$ cat config.mk
export PLATFORM = asap7
export DESIGN_NAME = cmsdk_ahb_copy_master
export DESIGN_NICKNAME = d
export VERILOG_FILES = /design/src/rtl/cmsdk_ahb_copy_master.sv
export SDC_FILE = /design/constraint.sdc
export NUM_CORES = 1
export LEC_CHECK = 0
export ABC_AREA = 0
export BUFFER_PORTS_ARGS = -buffer_cell BUFx2_ASAP7_75t_R
export CORE_UTILIZATION = 42
export CORNER = TC
export DETAILED_ROUTE_END_ITERATION = 10
export PLACE_DENSITY_LB_ADDON = 0.05
export SYNTH_ARGS = -nofsm -noshare
export SYNTH_HDL_FRONTEND = slang
export SYNTH_SLANG_ARGS = --single-unit
$ cat constraint.sdc
# times in ps, capacitances in fF
create_clock -name HCLK -period 590 [get_ports HCLK]
set_input_delay 88.5 -clock HCLK [delete_from_list [all_inputs] [get_ports HCLK]]
set_output_delay 88.5 -clock HCLK [all_outputs]
set_load 10 [all_outputs]
$ cat src/rtl/cmsdk_ahb_copy_master.sv
// cmsdk_ahb_copy_master
// AHB-Lite initiator that copies a block of 32-bit words from a source to a
// destination address. Every word costs one non-pipelined read (address phase,
// then data phase) followed by one non-pipelined write. The master never
// overlaps an address phase with a data phase, so HTRANS is IDLE during every
// data phase. Completion and bus errors are reported by one-cycle pulses.
// err_addr keeps the faulting address until the next accepted start.
module cmsdk_ahb_copy_master #(
    parameter int LEN_W = 16
) (
    input  logic             HCLK,
    input  logic             HRESET,
    input  logic             start,
    input  logic [31:0]      src_addr,
    input  logic [31:0]      dst_addr,
    input  logic [LEN_W-1:0] len,
    output logic             busy,
    output logic             done,
    output logic             error,
    output logic [31:0]      err_addr,
    output logic [31:0]      HADDR,
    output logic [1:0]       HTRANS,
    output logic [2:0]       HSIZE,
    output logic             HWRITE,
    output logic [31:0]      HWDATA,
    input  logic             HREADY,
    input  logic [31:0]      HRDATA,
    input  logic             HRESP
);

    // FSM encoding
    localparam logic [2:0] S_IDLE = 3'd0;
    localparam logic [2:0] S_RA   = 3'd1;   // read address phase
    localparam logic [2:0] S_RD   = 3'd2;   // read data phase
    localparam logic [2:0] S_WA   = 3'd3;   // write address phase
    localparam logic [2:0] S_WD   = 3'd4;   // write data phase
    localparam logic [2:0] S_DONE = 3'd5;
    localparam logic [2:0] S_ERR  = 3'd6;

    localparam logic [1:0]  TRANS_IDLE   = 2'b00;
    localparam logic [1:0]  TRANS_NONSEQ = 2'b10;
    localparam logic [31:0] WORD_MASK    = 32'hFFFF_FFFC;

    logic [2:0]       state_reg;
    logic [31:0]      src_ptr_reg;
    logic [31:0]      dst_ptr_reg;
    logic [LEN_W-1:0] remain_reg;
    logic [31:0]      data_reg;

    // Only word transfers are issued.
    assign HSIZE  = 3'b010;
    // Write data comes straight from the holding register, so it is stable
    // for the whole write data phase including wait states.
    assign HWDATA = data_reg;

    // Copy sequencer: FSM, pointers, word counter and all registered bus/status outputs.
    always_ff @(posedge HCLK or posedge HRESET) begin
        if (HRESET) begin
            state_reg   <= S_IDLE;
            src_ptr_reg <= '0;
            dst_ptr_reg <= '0;
            remain_reg  <= '0;
            data_reg    <= '0;
            busy        <= 1'b0;
            done        <= 1'b0;
            error       <= 1'b0;
            err_addr    <= '0;
            HADDR       <= '0;
            HTRANS      <= TRANS_IDLE;
            HWRITE      <= 1'b0;
        end else begin
            // Status outputs are single-cycle pulses unless re-asserted below.
            done  <= 1'b0;
            error <= 1'b0;
            case (state_reg)
                S_IDLE: begin
                    if (start) begin
                        busy     <= 1'b1;
                        err_addr <= '0;
                        if (len != '0) begin
                            src_ptr_reg <= src_addr & WORD_MASK;
                            dst_ptr_reg <= dst_addr & WORD_MASK;
                            remain_reg  <= len;
                            HADDR       <= src_addr & WORD_MASK;
                            HTRANS      <= TRANS_NONSEQ;
                            HWRITE      <= 1'b0;
                            state_reg   <= S_RA;
                        end else begin
                            // Empty block: report completion without touching the bus.
                            done      <= 1'b1;
                            state_reg <= S_DONE;
                        end
                    end
                end
                S_RA: begin
                    // Address-phase signals are simply held while HREADY is low.
                    if (HREADY) begin
                        HTRANS    <= TRANS_IDLE;
                        state_reg <= S_RD;
                    end
                end
                S_RD: begin
                    if (HREADY) begin
                        if (HRESP) begin
                            err_addr  <= src_ptr_reg;
                            error     <= 1'b1;
                            state_reg <= S_ERR;
                        end else begin
                            data_reg  <= HRDATA;
                            HADDR     <= dst_ptr_reg;
                            HTRANS    <= TRANS_NONSEQ;
                            HWRITE    <= 1'b1;
                            state_reg <= S_WA;
                        end
                    end
                end
                S_WA: begin
                    if (HREADY) begin
                        HTRANS    <= TRANS_IDLE;
                        state_reg <= S_WD;
                    end
                end
                S_WD: begin
                    if (HREADY) begin
                        if (HRESP) begin
                            err_addr  <= dst_ptr_reg;
                            error     <= 1'b1;
                            HWRITE    <= 1'b0;
                            state_reg <= S_ERR;
                        end else begin
                            // Pointers wrap naturally modulo 2^32.
                            src_ptr_reg <= src_ptr_reg + 32'd4;
                            dst_ptr_reg <= dst_ptr_reg + 32'd4;
                            remain_reg  <= remain_reg - LEN_W'(1);
                            HWRITE      <= 1'b0;
                            if (remain_reg == LEN_W'(1)) begin
                                done      <= 1'b1;
                                state_reg <= S_DONE;
                            end else begin
                                HADDR     <= src_ptr_reg + 32'd4;
                                HTRANS    <= TRANS_NONSEQ;
                                state_reg <= S_RA;
                            end
                        end
                    end
                end
                S_DONE, S_ERR: begin
                    busy      <= 1'b0;
                    state_reg <= S_IDLE;
                end
                default: begin
                    busy      <= 1'b0;
                    HTRANS    <= TRANS_IDLE;
                    HWRITE    <= 1'b0;
                    state_reg <= S_IDLE;
                end
            endcase
        end
    end

endmodule

==> summary.md, run 1 <==
| Metric | Value |
|---|---|
| Area contributors post-synth | `DFFASRHQNx1 (41%), OA21x2 (7.4%), AO21x1 (6.4%), INVx1 (5.2%), BUFx2 (4.4%)` |
| # setup viols final | `0` |
| Final core occ | `49.7%` |
| Synthesized area | `163 um2` |
| H-tree levels | `4` |
| Non-Filler Instances | `roughly 1700` |
| Critical Path Fanout Max | `27` |
| Vias post-DR | `13400` |
| Clock Path Buffers | `2` |
| # diodes | `0` |
| Total Power | `2.63 mW` |
| DRT iter0 DRCs | `400` |
| Power Density | `about 14000 nW/um2` |
| Total Wirelength | `approximately 4500 um` |
| Outcome | `finished clean` |
| Congestion Overflow GR | `0` |
| First-pass GRT wire length | `6750 um` |
| Max Cap Violations | `0` |
| Max Fclk | `1.88 GHz` |
| Resized cells post-CTS | `0` |
| Die ar. | `470 um2` |
| Post-synthesis sequential area ratio | `41.5%` |
| CTS tree | `built` |
| CP Data Required Time | `652 ps` |
| CTS buffer count | `17` |
| Final min period | `532 ps` |
| Crit path launch type | `register` |
| Unique masters post-synth | `39` |
| Clk_skew | `6.31 ps` |
| Vias in the first global route | `roughly 12000` |
| CTS Hold Buffers Added | `0` |
| Synth cell count leaders | `INVx1 (194), DFFASRHQNx1 (178), AO21x1 (119)` |
| Critical Path End Type | `register` |
| RePlAce Congestion | `around 0.57` |
| Asr flop ratio synth | `between 90% and 100%` |
| Flops & latches, synth | `~180` |
| # DRC | `0` |
| Synth Flop Type | `DFFASRHQNx1` |
| Synthesis-to-finish area growth | `16.6%` |
| RSZ-0062 raised after global routing | `no` |
| Maximum VDD drop | `0.00441 V` |
| Hold WS | `20.8 ps` |
| Worst path arrival time | `just under 600 ps` |
| Area leader, netlist | `DFFASRHQNx1` |
| Final hold viol count | `0` |
| Cells after Synth | `between 1000 and 1500` |
| Largest register FFs | `32` |
| Synth top area share | `approximately 41%` |
| HPWL Detailed | `3040 um` |
| Chip width | `21.7 um` |
| Pin count of the biggest net entering global routing | `121` |
| Slew headroom | `18.7%` |
| Total track usage | `11.3%` |
| Setup CP Type | `reg2reg` |
| Via density per instance | `7.84` |
| Ports | `222` |
| Clock sinks | `178` |
| Hold WC Path Type | `in2reg` |
| Inst Count DP | `1682` |
| Setup bufs post-CTS | `0` |
| Actual slew at the worst max-slew pin | `260 ps` |
| DR WL/cell | `2.61 um` |
| Final setup TNS | `0 ps` |
| Routed Antenna Nets | `0` |
| Share of cells above drive strength 1 | `approximately 31%` |
| Core Area | `382 um2` |
| Die H | `about 22 um` |
| Clock Latency Late Sink | `88 ps` |
| Most common cell in the netlist | `INVx1` |
| Starting Density | `42.6%` |
| Max-slew violations | `0` |
| Yosys warns | `1` |
| Clk pin slew, worst setup/hold paths | `19 ps` |
| Synthesized area per cell | `about 0.13 um2` |
| First-pass detailed-route iteration total | `4` |
| FP Rows | `slightly above 70` |
| Final Cycle Share | `90.2%` |
| Clock root buffer | `BUFx4` |
| Lkg Pwr | `between 100 and 150 nW` |
| Port Buffers | `213` |
| Nets | `between 1500 and 2000` |
[cells by family (layout without fill, tap and decap cells)]
| logic type | after synthesis | count (layout) | synth area share [%] |
|---|---|---|---|
| DFF | 178 | 178 | 41.5 |
| xor gates and xnor gates | 8 | 8 | 0.806 |
| other | 2 | 182 | 0.0537 |
| and+or+nand+nor | 282 | 282 | 16.0 |
| buffers and inverters | 300 | 458 | 10.2 |
| AOI/OAI and AO/OA | 462 | 462 | 31.5 |
[cell type report]
| type | count | area, um2 |
|---|---|---|
| Clock buffer | 27 | 5.06 |
| Clock inverter | 5 | 0.408 |
| Fill cell | 2210 | 192 |
| Inverter | 194 | 8.53 |
| Multi-Input combinational cell | 752 | 78.6 |
| Sequential cell | 178 | 67.5 |
| Tap cell | 144 | 4.20 |
| Tie cell | 182 | 7.96 |
| Timing Repair Buffer | 232 | 17.5 |
[per-stage QoR]
stage               setup WS [ps]  area [um2]
floorplan                    15.6         171
global placement             69.5         184
detailed placement           62.6         184
CTS                          58.3         190
global route                 42.2         190
finish                       58.0         190
[path summary, 6_finish.rpt]
| check | endpoint | slack, ps | from | depth (start not counted) |
|---|---|---|---|---|
| max in group asynchronous | err_addr[6] | 389 | HRESET | 3 |
| setup reg to reg | HADDR[24] | 58 | state_reg[0] | 7 |
| hold / removal | remain_reg[12] | 21 | len[12] | 3 |
| min in group asynchronous | HWDATA[25] | 26 | HRESET | 2 |
| hold reg to reg | HADDR[24] | 57 | HADDR[24] | 1 |
| setup / recovery | HADDR[24] | 58 | state_reg[0] | 7 |
[worst max-delay path, stage by stage (launching register included)]
cell	delay (ps)
DFFASRHQNx1	120
INVx1	49
OR3x1	39
BUFx3	42
AO21x1	45
AND4x1	94
OA211x2	91
AOI22x1	16
[cell usage in the layout, fill, tap and decap left out, types with 3 or more instances in the layout]
cell           n
NOR2x1        28
TIELOx1        3
BUFx6f         6
OA211x2       27
XNOR2x2        5
OR2x2         24
INVx1        193
OAI21x1       22
DFFASRHQNx1  178
OR4x1         16
BUFx3         13
NOR3x1         4
NAND2x1       32
AND2x2        29
OAI22x1       17
INVx3          3
TIEHIx1      179
AND4x1        11
OR5x1         10
OA21x2       118
OR4x2          3
OR3x1         62
AOI22x1       25
OA22x2         6
AND3x1        57
AO32x1        48
BUFx10        21
BUFx2        215
AND5x1         3
AO221x1       30
BUFx8          3
AOI21x1       38
AO21x1       119
AO22x1         8
[power by group]
part           leakage [nW]  total [mW]  internal, mW  switching, mW
sequential             32.0       0.796         0.627          0.168
clock                  7.88       0.313         0.178          0.135
combinational          87.3        1.52         0.577          0.946
[metal layers]
layer / wire [um] / GRT usage (%) / vias up / part of all wire [%]
M1: - / - / 4806 / -
M2: 1810 / 27.9 / 7610 / 40
M3: 2140 / 21.9 / 884 / 48
M4: 405 / 2.85 / 132 / 9.1
M5: 126 / 2.85 / 0 / 2.8
M6: 0 / 0 / 0 / 0
M7: 0 / 0 / - / 0
Note: power is estimated with default switching activity, not from simulation.
==> run 2: changes to the inputs <==
==> constraint.sdc (replaced) <==
# times in ps, capacitances in fF
create_clock -name HCLK -period 590 [get_ports HCLK]
set_input_delay 29.5 -clock HCLK [delete_from_list [all_inputs] [get_ports HCLK]]
set_output_delay 29.5 -clock HCLK [all_outputs]
set_load 10 [all_outputs]
==> run 2 against run 1 <==
Die area is the same. Worst setup slack better by 34 ps. Hold slack got worse by 15 ps. Total power grew 1.7%. Wire length rose by 3.1%. First-iteration DRC count rose by 12%. Final cell count up 15%. Flip-flop and latch count stayed put. Critical path type unchanged.
==> summary.md, run 2 (synthesis gave the netlist of run 1 again) <==
| Metric | Value |
|---|---|
| Final min period | `between 400 and 500 ps` |
| Core Area | `about 380 um2` |
| DR WL/cell | `~2.3 um` |
| Chip width | `21.7 um` |
| Final worst setup slack | `92.4 ps` |
| Final Cycle Share | `84.3%` |
| Crit path launch type | `register` |
| Pint | `1.41 mW` |
| Hold WS | `5.93 ps` |
| Share of cells above drive strength 1 | `40.5%` |
| Clk pin slew, worst setup/hold paths | `17 ps` |
| Clock power frac | `10.7%` |
| Area after DPL | `184 um2` |
| Commonest non-fill, non-tap cells in the layout | `BUFx2 (478), INVx1 (193), TIEHIx1 (179)` |
| Power Density | `around 13000 nW/um2` |
| Via density per instance | `roughly 7.4` |
| Hold WC Path Type | `in2reg` |
| Resized cells post-CTS | `0` |
| Max Cap Violations | `0` |
| Maximum VDD drop | `0.00359 V` |
| DRT M2 WL | `1830 um` |
| Starting Density | `42.6%` |
| First-pass GRT wire length | `7040 um` |
| # DRC | `0` |
| Critical Path Fanout Max | `120` |
| H-tree levels | `4` |
| Inst Count DP | `1681` |
| Synthesis-to-finish area growth | `27.8%` |
| # setup viols final | `0` |
| HPWL Detailed | `2990 um` |
| Nets | `1932` |
| Largest register FFs | `32` |
| Port Buffers | `213` |
| Vias post-DR | `14500` |
| Lkg Pwr | `144 nW` |
| Clock Latency Late Sink | `88 ps` |
| Sequential power share | `29.8%` |
| Vias in the first global route | `13100` |
| Storage cell area | `67.5 um2` |
| Clock Path Buffers | `2` |
| Clk_skew | `around 6.1 ps` |
| Ports | `222` |
| FP Rows | `around 70` |
| Switching Share | `47.1%` |
| Non-Filler Instances | `1970` |
| Final setup TNS | `0 ps` |
| CP Cell Sequence | `AND2x2 -> NAND2x1 -> BUFx6f -> NOR2x1 -> INVx1 -> OAI22x1 -> BUFx2 -> AOI22x1` |
| # diodes | `0` |
| Wire length on M4 | `436 um` |
| Slowest CP cell | `DFFASRHQNx1` |
| RSZ-0062 raised after global routing | `no` |
| Slew headroom | `13.9%` |
| # fillers | `2186` |
| First-pass detailed-route iteration total | `4` |
| DRT iter0 DRCs | `448` |
| Routed Antenna Nets | `0` |
| Setup bufs post-CTS | `0` |
| Hold path cells | `4` |
| M3 WL post-DR | `approximately 2200 um` |
| CTS tree | `built` |
| CP max stage delay | `between 100 and 150 ps` |
| CTS buffer count | `17` |
| Die H | `21.7 um` |
| R2R depth | `8` |
| Place WS | `between 100 and 150 ps` |
| Pin count of the biggest net entering global routing | `128` |
| RePlAce Congestion | `0.564` |
| Setup CP Type | `reg2reg` |
| Die ar. | `approximately 470 um2` |
| P_sw | `1.26 mW` |
| Total Power | `2.68 mW` |
| Clock sinks | `178` |
| Combinational Power Share | `59.5%` |
| Most common cell after layout, fill and taps aside | `BUFx2` |
| Area of the multi-input gates | `~79 um2` |
| Critical Path End Type | `register` |
| Final hold viol count | `0` |
| Worst path arrival time | `562 ps` |
| Congestion Overflow GR | `0` |
| Max Fclk | `2.01 GHz` |
| Max-slew violations | `0` |
| Outcome | `finished clean` |
| Final core occ | `54.4%` |
| CP Data Required Time | `654 ps` |
| Total Wirelength | `4610 um` |
| Actual slew at the worst max-slew pin | `275 ps` |
| Total track usage | `11.6%` |
| Final instance area | `208 um2` |
| Clock root buffer | `BUFx4` |
-- run 2: cell count changes in the layout (fill, tap and decap cells not counted), sizes merged --
cell and delta:
INV -2, BUF +258
-- run 2: path summary, 6_finish.rpt --
check	startpoint	slack [ps]	to
setup reg to reg	state_reg[0]	92	dst_ptr_reg[13]
setup / recovery	state_reg[0]	92	dst_ptr_reg[13]
hold reg to reg	HADDR[28]	57	HADDR[28]
hold / removal	len[5]	6	remain_reg[5]
min in group asynchronous	HRESET	7	HADDR[17]
max in group asynchronous	HRESET	437	HWDATA[7]
-- run 2: metal layers --
| metal | share of wire, % | GRT usage (%) | up-vias |
|---|---|---|---|
| M7 | 0 | 0 | - |
| M6 | 0 | 0 | 0 |
| M5 | 2.5 | 2.70 | 0 |
| M4 | 9.4 | 2.84 | 131 |
| M3 | 48 | 23.4 | 906 |
| M2 | 40 | 28.0 | 8161 |
| M1 | - | - | 5321 |
-- run 2: power by group through the flow --
stage | clock network [mW] | registers (mW) | logic, mW
final | 0.287 | 0.797 | 1.59
after global placement | 0 | 0.802 | 1.52
after detailed placement | 0 | 0.804 | 1.52
after global routing | 0.300 | 0.810 | 1.65
after CTS | 0.292 | 0.795 | 1.59
after floorplan | 0 | 0.755 | 1.33
-- run 2: cell type report --
| class | instances | share of cell area [%] |
|---|---|---|
| multi-input combinational | 752 | 37.8 |
| clock inverter | 3 | 0.112 |
| tie | 182 | 3.83 |
| inverter | 194 | 4.10 |
| tap | 144 | 2.02 |
| clock buffer | 27 | 2.21 |
| timing repair buffer | 490 | 17.5 |
| sequential | 178 | 32.4 |
-- run 2: critical path, delay by kind of cell (launching register included) --
kind                   cells  cell delay, ps
flip-flops                 1             117
buffers and inverters      3             136
AND/OR/NAND/NOR            3             163
AO/OA/AOI/OAI              2              28
-- run 2: timing repair --
| action | CTS | global route |
|---|---|---|
| endpoints found under the setup margin | 0 | 0 |
| hold endpoints to repair | 176 | 6 |
| hold buffers | 253 | 6 |
==> run 3: changes to the inputs <==
==> constraint.sdc (replaced) <==
# times in ps, capacitances in fF
create_clock -name HCLK -period 447 [get_ports HCLK]
set_input_delay 22.35 -clock HCLK [delete_from_list [all_inputs] [get_ports HCLK]]
set_output_delay 22.35 -clock HCLK [all_outputs]
set_load 10 [all_outputs]
==> run 3 against run 2 <==
Wire length grew 1.4%. Clock skew grew 0.21 ps. Global-route usage increased by 0.20 points. Clock power rose by 44%. First-iteration DRC count decreased by 10%. Design area increased by 2.1%. Sequential power up 30%. Register-to-register slack got worse by 66 ps. Via count up 1.9%. Total power up 35%. Die area unchanged. Clock-buffer cell count did not move.
==> summary.md, run 3 (synthesis gave the netlist of run 1 again) <==
| Metric | Value |
|---|---|
| Vias post-DR | `~15000` |
| CTS buffer count | `17` |
| RSZ-0062 raised after global routing | `no` |
| Critical Path End Type | `register` |
| Worst path top cell family by delay | `simple AND/OR/NAND/NOR gates` |
| Slew headroom | `32.5%` |
| Final hold viol count | `0` |
| Via density per instance | `7.34` |
| Die H | `21.7 um` |
| First-pass GRT wire length | `7150 um` |
| Resized cells post-CTS | `0` |
| R2R depth | `7` |
| Ports | `~220` |
| Clock sinks | `between 150 and 200` |
| Critical Path Fanout Max | `15` |
| Cell depth of the worst setup path | `7` |
| Core Area | `between 300 and 400 um2` |
| Worst path arrival time | `485 ps` |
| Setup CP Type | `reg2reg` |
| Max Cap Violations | `0` |
| Synthesis-to-finish area growth | `30.5%` |
| Crit path launch type | `register` |
| Power Density | `17000 nW/um2` |
| Outcome | `finished clean` |
| Combinational Power Share | `between 50% and 60%` |
| Commonest non-fill, non-tap cells in the layout | `BUFx2 (499), INVx1 (193), TIEHIx1 (179)` |
| FF-to-FF setup slack | `27 ps` |
| Final instance area | `212 um2` |
| Clock Path Buffers | `2` |
| Worst path bufs/invs | `1` |
| FP Rows | `72` |
| Hold Startpoint | `src_addr[22]` |
| Starting Density | `a little over two fifths` |
| Clock Latency Late Sink | `about 88 ps` |
| Final min period | `about 420 ps` |
| Port Buffers | `213` |
| Clock root buffer | `BUFx4` |
| Congestion Overflow GR | `0` |
| Most common cell after layout, fill and taps aside | `BUFx2` |
| Clk_skew | `6.30 ps` |
| DR WL/cell | `2.32 um` |
| CP max stage delay | `a little under 80 ps` |
| Nets | `1974` |
| Share of cells above drive strength 1 | `41.9%` |
| Max-slew violations | `0` |
| Final Cycle Share | `94.0%` |
| Worst R2R End | `src_ptr_reg[27]` |
| # setup viols final | `0` |
| Reg-to-reg startpoint | `src_ptr_reg[4]` |
| Chip width | `21.7 um` |
| CP Data Required Time | `511 ps` |
| # diodes | `0` |
| Sequential power share | `roughly 29%` |
| Area after DPL | `186 um2` |
| P_sw | `~1.7 mW` |
| Die ar. | `470 um2` |
| First-pass detailed-route iteration total | `4` |
| Largest register FFs | `32` |
| Clock power frac | `a little under an eighth` |
| Setup bufs post-CTS | `0` |
| Maximum VDD drop | `0.00490 V` |
| Clk pin slew, worst setup/hold paths | `roughly 17 ps` |
| CTS Hold Buffers Added | `274` |
| Hold path cells | `6` |
| CP Cell Sequence | `OR5x1 -> OR5x1 -> OR4x2 -> NOR2x1 -> AOI22x1 -> BUFx2 -> OAI22x1` |
| Actual slew at the worst max-slew pin | `216 ps` |
| RePlAce Congestion | `0.582` |
| Worst Hold End | `src_ptr_reg[22]` |
| DRT iter0 DRCs | `401` |
| Total track usage | `11.8%` |
| Pint | `1.92 mW` |
| Slowest CP cell | `OR4x2` |
| Lkg Pwr | `150 nW` |
| Routed Antenna Nets | `0` |
| HPWL Detailed | `3080 um` |
| Total Wirelength | `4680 um` |
| Hold WC Path Type | `in2reg` |
| Pin count of the biggest net entering global routing | `roughly 110` |
| CTS tree | `built` |
| Final setup TNS | `0 ps` |
| Max Fclk | `approximately 2.4 GHz` |
| Vias in the first global route | `roughly 13000` |
| Switching Share | `between 40% and 50%` |
| H-tree levels | `4` |
| # DRC | `0` |
| Crit path top cell by count | `OR5x1` |
[run 3: area by class of cell]
| cell class | count | area, um2 |
|---|---|---|
| well taps | 144 | 4.20 |
| tie cells | 182 | 7.96 |
| fillers | 2137 | 170 |
| flip-flops and latches | 178 | 67.5 |
| multi-input cells | 752 | 78.6 |
| clock buffers | 27 | 5.03 |
| inverters | 194 | 8.54 |
| repair buffers | 532 | 40.2 |
| clock inverters | 5 | 0.423 |
[run 3: how the worst max path moves through the flow]
stage / start / to / slack, ps
global placement: src_ptr_reg[4] / src_ptr_reg[28] / 33
floorplan: src_ptr_reg[3] / src_ptr_reg[24] / 61
finish: src_ptr_reg[4] / src_ptr_reg[27] / 27
detailed placement: src_ptr_reg[4] / src_ptr_reg[28] / 32
CTS: src_ptr_reg[4] / src_ptr_reg[28] / 29
global route: state_reg[1] / remain_reg[12] / 15
[run 3: power groups by stage]
stage	Clock [mW]	Combinational (mW)	Sequential (mW)
floorplan	0	1.75	0.994
global placement	0	2.05	1.04
detailed placement	0	2.06	1.05
CTS	0.418	2.15	1.03
global route	0.433	2.24	1.05
finish	0.413	2.16	1.04
[run 3: metal layers]
metal	wire (um)	GRT usage (%)	share of wire (%)
M6	0	0	0
M3	2280	23.8	49
M2	1810	28.6	39
M7	0	0	0
M4	450	2.61	9.6
M5	133	2.95	2.8
[run 3: tightest hold or removal path, cell delays in order]
cell and delay (ps):
BUFx2 15, BUFx2 18, BUFx2 19, AOI22x1 9
BUFx2 18, OAI22x1 7
[run 3: through the flow]
stage	power (mW)	std cells	util, %	worst slack [ps]	hold WS (ps)
final	3.61	2014	55.6	26.6	6.20
after global routing	3.73	2014	55.6	15.0	0.165
after CTS	3.61	2004	55.4	28.7	0.130
after detailed placement	3.10	1698	48.7	32.1	49.1
after global placement	3.09	1698	48.7	33.1	49.3
after floorplan	2.75	1412	-	60.7	27.5
